$ cat config.mk
export PLATFORM = ihp-sg13g2
export DESIGN_NAME = rf_access_ctrl
export DESIGN_NICKNAME = d
export VERILOG_FILES = /design/src/rtl/rf_access_ctrl.sv
export SDC_FILE = /design/constraint.sdc
export NUM_CORES = 1
export LEC_CHECK = 0
export BUFFER_PORTS_ARGS = -buffer_cell sg13g2_buf_2
export CORE_MARGIN = 22
export CORE_UTILIZATION = 54
export CTS_CLUSTER_SIZE = 6
export DETAILED_ROUTE_END_ITERATION = 12
export PLACE_DENSITY = 0.87
export SKIP_LAST_GASP = 1
export SYNTH_ARGS = -nofsm -noshare
export SYNTH_HDL_FRONTEND = slang
export SYNTH_SLANG_ARGS = --single-unit
$ cat constraint.sdc
create_clock -name clk -period 3.4 [get_ports clk]
set_input_delay 0.34 -clock clk [delete_from_list [all_inputs] [get_ports clk]]
set_output_delay 0.34 -clock clk [all_outputs]
set_load 0.02 [all_outputs]
$ cat src/rtl/rf_access_ctrl.sv
`default_nettype none
// ============================================================================
//  Module   : rf_access_ctrl
//  Purpose  : Burst read/write controller for a registered-address register
//             file. Drives address/data/write-enable with the file's pipeline
//             timing and returns read words as a response stream.
//  Revision : 1.0  initial release
// ============================================================================
module rf_access_ctrl #(
  parameter int DATA_WIDTH = 16,
  parameter int ADDR_WIDTH = 4
) (
  input  logic                  clk,
  input  logic                  rst,
  input  logic                  req_valid,
  output logic                  req_ready,
  input  logic                  req_write,
  input  logic [ADDR_WIDTH-1:0] req_addr,
  input  logic [ADDR_WIDTH-1:0] req_len,
  input  logic                  wdata_valid,
  output logic                  wdata_ready,
  input  logic [DATA_WIDTH-1:0] wdata,
  output logic                  rsp_valid,
  output logic [DATA_WIDTH-1:0] rsp_rdata,
  output logic                  done,
  output logic [ADDR_WIDTH-1:0] rf_address,
  output logic [DATA_WIDTH-1:0] rf_wdata,
  output logic                  rf_mode,
  input  logic [DATA_WIDTH-1:0] rf_rdata
);

  typedef enum logic [1:0] {
    S_IDLE  = 2'd0,
    S_ISSUE = 2'd1,
    S_FLUSH = 2'd2
  } state_t;

  state_t                state_q, state_d;
  logic                  write_q, write_d;
  logic [ADDR_WIDTH-1:0] addr_q, addr_d;
  logic [ADDR_WIDTH-1:0] cnt_q, cnt_d;
  logic [1:0]            flush_q, flush_d;
  logic [ADDR_WIDTH-1:0] rf_address_q, rf_address_d;
  logic [DATA_WIDTH-1:0] rf_wdata_q, rf_wdata_d;
  // wr_iss/rd_iss: a beat of that kind issued in the previous cycle
  logic                  wr_iss_q, wr_iss_d;
  logic                  rd_iss_q, rd_iss_d;
  // rd_p2: the file's read data for that beat is on rf_rdata this cycle
  logic                  rd_p2_q, rd_p2_d;
  logic                  rf_mode_q, rf_mode_d;
  logic                  rsp_valid_q, rsp_valid_d;
  logic [DATA_WIDTH-1:0] rsp_rdata_q, rsp_rdata_d;
  logic                  beat;

  // Next-state, beat issue and pipeline tracking
  always_comb begin
    state_d      = state_q;
    write_d      = write_q;
    addr_d       = addr_q;
    cnt_d        = cnt_q;
    flush_d      = flush_q;
    rf_address_d = rf_address_q;
    rf_wdata_d   = rf_wdata_q;
    wr_iss_d     = 1'b0;
    rd_iss_d     = 1'b0;
    beat         = 1'b0;
    done         = 1'b0;
    req_ready    = (state_q == S_IDLE);
    wdata_ready  = (state_q == S_ISSUE) && write_q;
    // Write enable lines up with the file committing the address/data it
    // registered one edge after the beat was driven.
    rf_mode_d    = wr_iss_q;
    rd_p2_d      = rd_iss_q;
    rsp_valid_d  = rd_p2_q;
    rsp_rdata_d  = rd_p2_q ? rf_rdata : rsp_rdata_q;

    case (state_q)
      S_IDLE: begin
        if (req_valid) begin
          write_d = req_write;
          addr_d  = req_addr;
          cnt_d   = req_len;
          state_d = S_ISSUE;
        end
      end
      S_ISSUE: begin
        beat = !write_q || wdata_valid;
        if (beat) begin
          rf_address_d = addr_q;
          if (write_q) begin
            rf_wdata_d = wdata;
          end
          wr_iss_d = write_q;
          rd_iss_d = !write_q;
          addr_d   = addr_q + 1'b1;
          cnt_d    = cnt_q - 1'b1;
          if (cnt_q == '0) begin
            state_d = S_FLUSH;
            // Reads need one extra cycle for the response register.
            flush_d = write_q ? 2'd2 : 2'd3;
          end
        end
      end
      S_FLUSH: begin
        if (flush_q == 2'd0) begin
          done    = 1'b1;
          state_d = S_IDLE;
        end else begin
          flush_d = flush_q - 2'd1;
        end
      end
      default: state_d = S_IDLE;
    endcase
  end

  // State and pipeline registers; reset clears every output immediately
  always_ff @(posedge clk or posedge rst) begin
    if (rst) begin
      state_q      <= S_IDLE;
      write_q      <= 1'b0;
      addr_q       <= '0;
      cnt_q        <= '0;
      flush_q      <= 2'd0;
      rf_address_q <= '0;
      rf_wdata_q   <= '0;
      wr_iss_q     <= 1'b0;
      rd_iss_q     <= 1'b0;
      rd_p2_q      <= 1'b0;
      rf_mode_q    <= 1'b0;
      rsp_valid_q  <= 1'b0;
      rsp_rdata_q  <= '0;
    end else begin
      state_q      <= state_d;
      write_q      <= write_d;
      addr_q       <= addr_d;
      cnt_q        <= cnt_d;
      flush_q      <= flush_d;
      rf_address_q <= rf_address_d;
      rf_wdata_q   <= rf_wdata_d;
      wr_iss_q     <= wr_iss_d;
      rd_iss_q     <= rd_iss_d;
      rd_p2_q      <= rd_p2_d;
      rf_mode_q    <= rf_mode_d;
      rsp_valid_q  <= rsp_valid_d;
      rsp_rdata_q  <= rsp_rdata_d;
    end
  end

  assign rf_address = rf_address_q;
  assign rf_wdata   = rf_wdata_q;
  assign rf_mode    = rf_mode_q;
  assign rsp_valid  = rsp_valid_q;
  assign rsp_rdata  = rsp_rdata_q;

endmodule
`default_nettype wire
==> metrics list, run 1 <==
* Dominant cell by count in the synthesized netlist: sg13g2_dfrbpq_1
- Setup total negative slack on the finished layout was measured at 0 ns.
- The routed design uses between 3000 and 4000 um of Metal3 wire.
* Internal cell power: 1.77 mW
- Max Cap Violations: 0
- After legalization and detailed placement, the total HPWL measured ~6400 um.
* Top cell type by total area after synthesis: sg13g2_dfrbpq_1
* Cell Area, Synth: around 4100 sq um
- At the pin with the least slew margin, the transition time is between 0.2 and 0.3 ns.
- Number of H-tree branching levels: 3
- After clock tree synthesis, the repair step resized 0 gates.
- The worst hold path belongs to the class reg -> reg.
- The number of antenna diodes in the final layout is 0.
* Overflow left after global routing: 0
- Clk root buf: sg13g2_buf_4
* Port Buffers: 85
- Syn. warnings: 1
* Critical-path maximum fanout: 8
* Fin area: about 5000 sq um
* Overall fraction of global-route tracks in use: under 10%
* Maximum achievable frequency: slightly below 700 MHz
- The number of global-route vias before repair was about 1.7k.
- Leakage component of the power: 172 nW
- The commonest cells after synthesis are 54 x sg13g2_dfrbpq_1, 36 x sg13g2_mux2_1, 23 x sg13g2_o21ai_1.
- Die area: between 15,000 and 20,000 sq um
* Setup Skew: between 0.005 and 0.006 ns
* Clk network pwr share: 9.3%
- Initial Utilization: 56.8%
* Clock slew at reported path FFs: roughly 0.05 ns
- Synth Flop Type: sg13g2_dfrbpq_1
- I/O pin total: 86
* Total routed wire length on the Metal2 layer: between 4000 and 5000 um
* Power share of the sequential group: 58.0%
- After the last flow step, the layout net total stands at 322.
- The completed layout was analyzed and its total power is between 2 and 2.5 mW.
* Sum of Metal4 wire segment lengths after detailed routing: approximately 18 um
- Setup repair after global routing left no endpoint under its margin.
* # DRC: 0
- The area growth from synthesis to layout is 22.8%.
* Arrival time of the worst setup path: around 1.6 ns
- Reported net switching power: 651 uW
* Post-detailed-placement cell area: 4870 sq um
- Category of the critical setup timing path: reg -> reg
* Average size of a mapped cell: approximately 23 sq um
- The number of max-fanout violations in the final report came to 0.
- The worst-case IR drop observed on VDD is around 0.0035 V.
- The max-slew violation count is 0.
- For this run, the register share of the synthesized area comes to about two thirds.
* First drt pass iteration count: 5
* Synth cell types: 22
- Dividing the detail-routed via count by the number of cells gives 5.61.
- Final design utilization: 69.8%
- The flow inserted 0 tap cells.
- The synthesized design devotes to its leading area cell type between 60% and 70% of total area.
* Largest cells by area after synthesis: sg13g2_dfrbpq_1 65%, sg13g2_mux2_1 16%, sg13g2_o21ai_1 5.1%
- Wire length of the first global-routing pass: 11,600 um
- For the worst-skew pair, the clock arrives at the later sink with an insertion delay of between 0.2 and 0.25 ns.
- The number of failing hold endpoints at the final stage is 0.
* Weighted congestion at the end of routability-driven global placement: 0.588
* Total of hold buffers inserted after clock tree synthesis: 0
- The flow ran to the end, and the final reports show no timing, DRC or antenna violations.
* Maximum number of pins on one net before global-route repair: 9
- Count of fill cells added during filler insertion: 320
- Share of the clock period used by the worst path: 43.5%
- Number of register bits inferred by synthesis: 54
- Registers take between 2000 and 3000 sq um.
- Subtracting the final worst setup slack from the clock period gives between 1 and 1.5 ns.
- DR WL/cell: between 20 and 30 um
* Die Span X: roughly 130 um
- The number of nets in the synthesized netlist is ~220.
- STA classifies the critical path endpoint as a register.
- After the first detailed-routing iteration, the DRC count stood at ~80.
* Sink count of the clock tree: 54
- The post-route netlist has between 30% and 40% of its cells at a drive strength greater than 1.
- Number of buffers between clock root and the deepest sink: 2
- Placeable core area: between 7000 and 8000 sq um
* Routed wire length: slightly below 8000 um
* Number of instances in the synthesized netlist: 174
- Critical path data required time: approximately 3.5 ns
* Floorplan die height: ~130 um
- Clock tree synthesis inserted a total of 9 buffers.
- Post-CTS setup buffers: 0
- Startpoint Class: register
- Combinational logic burns between 30% and 40% of the power.
- The routed layout has ~1.6k vias.
- Measured against its own limit, the worst slew margin works out to 88.5%.
- Power per cell area: approximately 480 nW/um^2
- The initialized floorplan defines 22 standard-cell rows.
- The detail route stage leaves a number of antenna-violating nets equal to 0.
- Clock tree from TritonCTS: done
- R2r setup slk: just under 2 ns
- Setup violations remaining at the end of the flow were counted as 0.
* Initial antenna violation count: 0
* Area of the multi-input gates: approximately 1300 sq um
* Fraction of power spent switching nets: about 27%
## per-stage QoR
step / hold slack [ns] / setup WS [ns] / instances
floorplan: 0.184 / 1.91 / 174
global placement: 0.184 / 1.97 / 266
detailed placement: 0.185 / 1.93 / 266
CTS: 0.198 / 1.91 / 277
global route: 0.200 / 1.81 / 277
finish: 0.200 / 1.92 / 277
## sequential cells by signal, summed over array words and instances, names as in the netlist
| signal | cells |
|---|---|
| rd_iss_q | 1 |
| flush_q | 2 |
| cnt_q | 4 |
| write_q | 1 |
| state_q | 2 |
| addr_q | 4 |
| rd_p2_q | 1 |
| rsp_rdata | 16 |
| rf_mode_d | 1 |
| rsp_valid | 1 |
| rf_wdata | 16 |
| rf_mode | 1 |
| rf_address | 4 |
## power by group through the flow
stage / Clock [mW] / Combinational [mW] / Sequential, mW
2_1_floorplan: 0 / 0.411 / 1.52
3_3_place_gp: 0 / 0.785 / 1.41
3_5_place_dp: 0 / 0.803 / 1.42
4_1_cts: 0.229 / 0.806 / 1.41
5_1_grt: 0.246 / 0.861 / 1.43
6_report: 0.224 / 0.793 / 1.40
## layout by cell type (no fill, tap or decap), types with 2 or more instances in the layout
| cell type | n |
|---|---|
| sg13g2_o21ai_1 | 23 |
| sg13g2_dfrbpq_1 | 54 |
| sg13g2_nand2_1 | 6 |
| sg13g2_and2_1 | 9 |
| sg13g2_buf_4 | 9 |
| sg13g2_nand3_1 | 5 |
| sg13g2_nand2b_1 | 3 |
| sg13g2_mux2_1 | 36 |
| sg13g2_a22oi_1 | 3 |
| sg13g2_and3_1 | 3 |
| sg13g2_nor2b_1 | 2 |
| sg13g2_or2_1 | 2 |
| sg13g2_inv_1 | 7 |
| sg13g2_a21oi_1 | 2 |
| sg13g2_buf_1 | 15 |
| sg13g2_nor2_1 | 6 |
| sg13g2_buf_2 | 85 |
| sg13g2_nor3_1 | 2 |
## worst max-delay path, stage by stage, from the launching register on
cell and delay, ns:
sg13g2_dfrbpq_1 0.25, sg13g2_nor2b_2 0.19, sg13g2_and2_1 0.13, sg13g2_and2_1 0.16
sg13g2_buf_1 0.18, sg13g2_buf_1 0.23, sg13g2_mux2_1 0.21
## layer usage
layer   GRT usage [%]  part of all wire [%]  up-vias
Metal1              -                     -      858
Metal3           10.4                    47        8
Metal4              0                  0.23        0
Metal2           14.9                    53      688
Metal5              0                     0        -
## final cells by class
class / count / area share (%)
clock inverter: 2 / 0.217
inverter: 5 / 0.543
clock buffer: 9 / 2.61
multi-input combinational: 107 / 26.3
timing repair buffer: 100 / 17.6
sequential: 54 / 52.8
## logic make-up (layout without fill, tap and decap cells)
group	Yosys count	after routing	share of synthesized area, %
and+or+nand+nor	42	42	9.60
DFF	54	54	64.8
muxes	36	36	16.0
buffers and inverters	13	116	2.89
AOI/OAI and AO/OA	29	29	6.71
## final timing paths
kind | from | to | cells past startpoint
worst max register to register | state_q[0] | rf_wdata[6] | 6
worst min register to register | rd_iss_q | rd_p2_q | 0
worst min-delay path | rd_iss_q | rd_p2_q | 0
min in group asynchronous | rst | rsp_rdata[5] | 2
max in group asynchronous | rst | rf_wdata[5] | 5
worst max-delay path | state_q[0] | rf_wdata[6] | 6
Power figures use the tool's default switching activity.
==> run 2: changes to the inputs <==
CORE_UTILIZATION = 50   (was 54)
PLACE_DENSITY = 0.81   (was 0.87)
clock period = 1.5 ns   (was 3.4 ns; I/O delays follow)
==> metrics list, run 2 (same netlist as run 1, synthesis figures left out) <==
* Critical path data required time: 1.61 ns (-1.90 ns)
- The HPWL reported at the end of detailed placement is 6680 um (+4.5%).
* Clock slew at reported path FFs: 0.05 ns (about the same)
* Critical-path maximum fanout: 8 (unchanged)
* HP Class: in -> reg
* Die area: 18,100 sq um (+5.3%)
- Tap cells: 0 (unchanged)
- The number of nets still failing antenna checks after routing came to 0 (unchanged).
* # nets final: 323 (+0.31%)
- Setup repair after global routing left no endpoint under its margin.
- Power share of the sequential group: 58.1% (about the same)
- The combined global-route utilization of all metal layers was 6.12% (-0.081 points).
- Worst reg2reg endpoint: rf_wdata[5]
* Wire length of the first global-routing pass: 11,900 um (+2.5%)
- Setup Total Neg Slack: 0 ns (unchanged)
- Post-cts resize count: 0 (unchanged)
- Worst hold path stage count: 2 (+2)
- Worst-Skew Late Latency: 0.23 ns (about the same)
- Metal4 routing resource usage after global routing: 0% (unchanged)
* Tmin final: 1.27 ns (-0.208 ns)
- Transition time at the pin with the least slew margin: 0.276 ns (-0.0132 ns)
* Internal cell power: 4.01 mW (+130%)
- Reported net switching power: 1.50 mW (+130%)
* Category of the critical setup timing path: reg -> reg
- GR Layer Usage Metal2: 15.7% (+0.81 points)
* Fraction of power spent switching nets: 27.2% (+0.25 points)
- The startpoint identified for the worst hold timing path is wdata[12].
* Clock tree from TritonCTS: done
- The flow ran to the end, and the final reports show no timing, DRC or antenna violations.
- The total CTS buffers came to 9 (unchanged).
* First drt pass iteration count: 4 (-1)
- The final cell count without fillers came to 278 (+0.36%).
- The Metal4 routed wirelength is 79 um (+340%).
* # DRC: 0 (unchanged)
- The Metal2 wire length is 4450 um (+9.2%).
- Total of hold buffers inserted after clock tree synthesis: 0 (unchanged)
- The power consumption was 5.51 mW (+130%).
- Placed Cells incl. Taps: 267 (+0.38%)
- After global routing, the most crowded layer is Metal2.
* ANT cells: 0 (unchanged)
- Count of pins over their slew limit: 0 (unchanged)
* Placeable core area: 7850 sq um (+9.2%)
* Setup Skew: 0.00398 ns (-0.00149 ns)
- The total leakage power came to 210 nW (+22%).
* Startpoint Class: register
- Power per cell area: 1100 nW/um^2 (+130%)
- The final weighted congestion in routability-driven placement came to 0.547 (-6.9%).
- The Metal3 global-route usage came to 9.57% (-0.88 points).
- The width of the die was 134 um (+2.6%).
- The height of the chip was 134 um (+2.6%).
- Rel. slew slack: 89.0% (+0.53 points)
- The starting density of the core came to 52.0% (-4.8 points).
* Leading cell type in the layout, fill and taps excluded: sg13g2_buf_2
- Initial antenna violation count: 0 (unchanged)
- The I/O pin count came to 86 (unchanged).
* Number of H-tree branching levels: 3 (unchanged)
- The per-cell via count in the routed design was 5.80 (+3.4%).
- The final wirelength is 8060 um (+4.0%).
- The count of buffers inserted at the top-level ports is 85 (unchanged).
- The number of global-route vias before repair came to 1,786 (+6.1%).
- The register-to-register setup slack was 0.23 ns (-1.69 ns).
- The largest vdd supply drop is 0.00999 V (+190%).
* DR WL/cell: 29.0 um (+3.6%)
- Number of buffers between clock root and the deepest sink: 2 (unchanged)
- Layout-stage area growth over the synthesis result: 23.1%
* Maximum achievable frequency: 787 MHz (+16%)
- Arrival time of the worst setup path: 1.38 ns (-0.21 ns)
- Sink count of the clock tree: 54 (unchanged)
* Clk network pwr share: 9.3% (about the same)
* Setup crit end kind: register
* Hold violation count in the final report: 0 (unchanged)
- The number of design-rule violations left by the first detailed-router iteration is 100 (+28%).
- Share of the clock period used by the worst path: 84.7% (+41 points)
* Fraction of layout instances using a drive strength above 1: 35.3% (+0.59 points)
- In the layout the commonest cells are 87 x sg13g2_buf_2, 54 x sg13g2_dfrbpq_1, 36 x sg13g2_mux2_1, 23 x sg13g2_o21ai_1, 14 x sg13g2_buf_1.
- Worst-case hold path end point: rf_wdata[12]
- Post-CTS setup buffers: 0 (unchanged)
* Std cell rows: 23 (+4.5%)
- Maximum number of pins on one net before global-route repair: 9 (unchanged)
- The total setup violations reported at the end of the flow came to 0 (unchanged).
- Beginning of the worst register-to-register path: state_q[0]
- The max-cap check violation count is 0 (unchanged).
- The total congestion overflow after global routing came to 0 (unchanged).
- Routed wl Metal3: 3530 um (-3.4%)
* Proportion of power drawn by combinational gates: 32.5% (-0.3 points)
- Routed vias: 1,612 (+3.7%)
* Clk root buf: sg13g2_buf_4
- The cell count of the worst reg-to-reg path is 5 (-1).
* Number of max-fanout violations in the final report: 0 (unchanged)
==> run 2: layer usage <==
metal | share of wire, % | vias up
Metal1 | - | 860
Metal2 | 55 | 739
Metal3 | 44 | 13
Metal4 | 0.98 | 0
Metal5 | 0 | -
==> run 2: final cells by class <==
type,instances,area [sq um]
inverter,5,27.2
sequential,54,2650
clock buffer,9,131
clock inverter,2,10.9
timing repair buffer,101,891
fill,387,2820
multi-input combinational,107,1320
==> run 2: worst max-delay path by stage <==
stage,from,slack [ns],to
4_1_cts,state_q[0],0.24,rf_wdata[5]
6_report,state_q[0],0.23,rf_wdata[5]
2_1_floorplan,rst,0.20,addr_q[0]
3_5_place_dp,state_q[0],0.24,rf_wdata[5]
5_1_grt,state_q[0],0.14,rf_wdata[6]
3_3_place_gp,state_q[0],0.30,rf_wdata[6]
==> run 2: power by group through the flow <==
stage	logic [mW]	registers, mW	clock network (mW)
finish	1.79	3.20	0.513
global route	1.95	3.27	0.569
CTS	1.81	3.21	0.525
detailed placement	1.80	3.24	0
global placement	1.76	3.21	0
floorplan	0.932	3.44	0
==> run 2: metrics by stage <==
stage          util (%)  cell area, sq um  hold slack (ns)  setup WS (ns)
4_1_cts            64.0              5020            0.100          0.236
6_report           64.0              5020            0.107          0.230
5_1_grt            64.0              5020           0.0863          0.141
3_3_place_gp       62.2              4880            0.184          0.298
3_5_place_dp       62.2              4880            0.189          0.240
2_1_floorplan         -              4080            0.184          0.196
==> run 2: worst max-delay path, stage by stage (launching register included) <==
cell	delay, ns
sg13g2_dfrbpq_1	0.25
sg13g2_nor2b_2	0.22
sg13g2_and2_1	0.14
sg13g2_and2_1	0.19
sg13g2_buf_2	0.18
sg13g2_mux2_1	0.18
==> run 3: changes to the inputs <==
clock period = 1.3 ns   (was 1.5 ns; I/O delays follow)
==> metrics list, run 3 (same netlist as run 1, synthesis figures left out) <==
- The power consumption came to 6.33 mW (+15%).
- Category of the critical setup timing path: reg -> reg
- Leading cell type in the layout, fill and taps excluded: sg13g2_buf_2
* Number of global-route vias before repair: 1,721 (-3.6%)
* Weighted congestion at the end of routability-driven global placement: 0.545 (-0.35%)
* Rel. slew slack: 87.8% (-1.2 points)
- The final total negative setup slack was 0 ns (unchanged).
- The detailed-router iteration count before antenna repair is 4 (unchanged).
- The clock net sink count was 54 (unchanged).
- The count of H-tree levels built during CTS is 3 (unchanged).
* Overflow left after global routing: 0 (unchanged)
- Hold violation count in the final report: 0 (unchanged)
* Floorplan die height: 134 um (unchanged)
- Count of fill cells added during filler insertion: 389 (+0.52%)
- The via count of the routed design was 1,556 (-3.5%).
* Clock slew at reported path FFs: 0.05 ns (about the same)
- The final wirelength came to 7990 um (-0.88%).
* Number of buffers between clock root and the deepest sink: 2 (unchanged)
* Most prevalent standard cell on the critical path: sg13g2_and2_1
- The arrival time of data at the critical path endpoint was 1.31 ns (-0.07 ns).
- Wire length of the first global-routing pass: 11,900 um (+0.18%)
* HP Class: in -> reg
- Result of the run: finished, final reports clean
- Port Buffers: 85 (unchanged)
- In the layout the commonest cells are 90 x sg13g2_buf_2, 54 x sg13g2_dfrbpq_1, 36 x sg13g2_mux2_1, 23 x sg13g2_o21ai_1, 10 x sg13g2_buf_1.
- Setup crit end kind: register
- The final cell count without fillers is 277 (-0.36%).
- GR Layer Usage Metal2: 15.3% (-0.40 points)
- The final antenna diode count is 0 (unchanged).
* Std cell rows: 23 (unchanged)
- The starting density of the core came to 52.0% (unchanged).
- Tmin final: 1.20 ns (-0.0651 ns)
* Metal3 demand-to-capacity share in global routing: 9.59% (+0.020 points)
- The period utilization came to 92.7% (+8.0 points).
* Setup Skew: 0.00622 ns (+0.00224 ns)
- The upper clock frequency limit was 830 MHz (+5.4%).
- # nets final: 322 (-0.31%)
- Placeable core area: 7850 sq um (unchanged)
- The largest vdd supply drop came to 0.00933 V (-6.6%).
- Post-DR vias/cell: 5.62 (-3.1%)
- Leakage component of the power: 209 nW (-0.52%)
- The inserted tap cell count came to 0 (unchanged).
- The fraction of final layout cells sized beyond drive strength 1 is 36.5% (+1.2 points).
* Metal4 routing resource usage after global routing: 0% (unchanged)
* Final design utilization: 64.0% (about the same)
- DR WL/cell: 28.8 um (-0.52%)
* Most heavily used metal layer in global routing: Metal2
- The number of design-rule violations left by the first detailed-router iteration was 77 (-23%).
- The area taken by multi-input logic gates is 1320 sq um (unchanged).
* Die Span X: 134 um (unchanged)
* Layout-stage area growth over the synthesis result: 23.0% (about the same)
* Slowest CP cell: sg13g2_dfrbpq_1
* I/O pin total: 86 (unchanged)
* Largest stage delay, worst path: 0.26 ns (about the same)
* Maximum number of pins on one net before global-route repair: 9 (unchanged)
- Unrepaired setup endpoints after global routing: false
* Detailed Place HPWL: 6520 um (-2.4%)
- Overall fraction of global-route tracks in use: 6.04% (-0.080 points)
- The total setup violations reported at the end of the flow is 0 (unchanged).
* Critical-path maximum fanout: 8 (unchanged)
- The critical path goes through nor2b_2, and2_1, and2_1, buf_2, mux2_1.
* Worst-Skew Late Latency: 0.22 ns (about the same)
- Area occupied by registers: 2650 sq um (unchanged)
- The number of nets still failing antenna checks after routing is 0 (unchanged).
- The number of max-fanout violations in the final report is 0 (unchanged).
* Startpoint Class: register
- The initial antenna violation count came to 0 (unchanged).
- The power density normalized to cell area came to 1260 nW/um^2 (+15%).
- Clock tree from TritonCTS: done
* Critical path data required time: 1.41 ns (-0.20 ns)
- Transition time at the pin with the least slew margin: 0.307 ns (+0.0308 ns)
- Post-CTS setup buffers: 0 (unchanged)
- The max-slew violation count is 0 (unchanged).
- Placed Cells incl. Taps: 266 (-0.37%)
- The die area was 18,100 sq um (unchanged).
* Clk root buf: sg13g2_buf_4
- The total CTS buffers is 9 (unchanged).
- # DRC: 0 (unchanged)
- The max-cap check violation count was 0 (unchanged).
## run 3: cell types whose count changed in the layout (fill, tap and decap cells not counted), sizes merged
cell | before | now
buf | 110 | 109
## run 3: worst paths after layout
kind                             startpoint             to  slack [ns]  depth (start not counted)
worst max register to register   state_q[0]   rf_wdata[14]         0.1                          5
min in group asynchronous               rst  rsp_rdata[14]        0.26                          2
worst min register to register    rf_mode_d        rf_mode        0.20                          0
worst min-delay path            rf_rdata[5]   rsp_rdata[5]        0.09                          2
worst max-delay path             state_q[0]   rf_wdata[14]         0.1                          5
max in group asynchronous               rst  rsp_rdata[12]        0.69                          4
## run 3: critical path: cells and delay by family (launching register included)
family / cells / cell delay [ns]
mux: 1 / 0.18
buf+inv: 1 / 0.16
simple gates: 3 / 0.49
flops: 1 / 0.26
## run 3: final cells by class
class	count	share of cell area [%]
Timing Repair Buffer	100	17.7
Inverter	5	0.542
Clock buffer	9	2.60
Clock inverter	2	0.217
Multi-Input combinational cell	107	26.3
Sequential cell	54	52.7
## run 3: per-stage QoR
step	instance area, sq um	hold slack, ns	worst slack, ns
6_report	5020	0.0945	0.0952
3_5_place_dp	4880	0.184	0.0388
3_3_place_gp	4880	0.185	0.102
4_1_cts	5020	0.0879	0.0229
5_1_grt	5020	0.0744	0.0166
2_1_floorplan	4080	0.184	0.0164
## run 3: timing repair
action	in CTS	in global routing
hold buffers	0	0
setup endpoints to repair	0	7
hold endpoints to repair	0	0
gates resized for setup	0	1
## run 3: per-layer routing
| layer | vias up | wire length (um) |
|---|---|---|
| Metal1 | 858 | - |
| Metal2 | 696 | 4470 |
| Metal3 | 2 | 3520 |
| Metal4 | 0 | 2 |
| Metal5 | - | 0 |
## run 3: power breakdown
group | switching [mW] | internal [mW]
sequential | 0.318 | 3.36
combinational | 1.05 | 1.01
clock | 0.335 | 0.260
total | 1.71 | 4.63
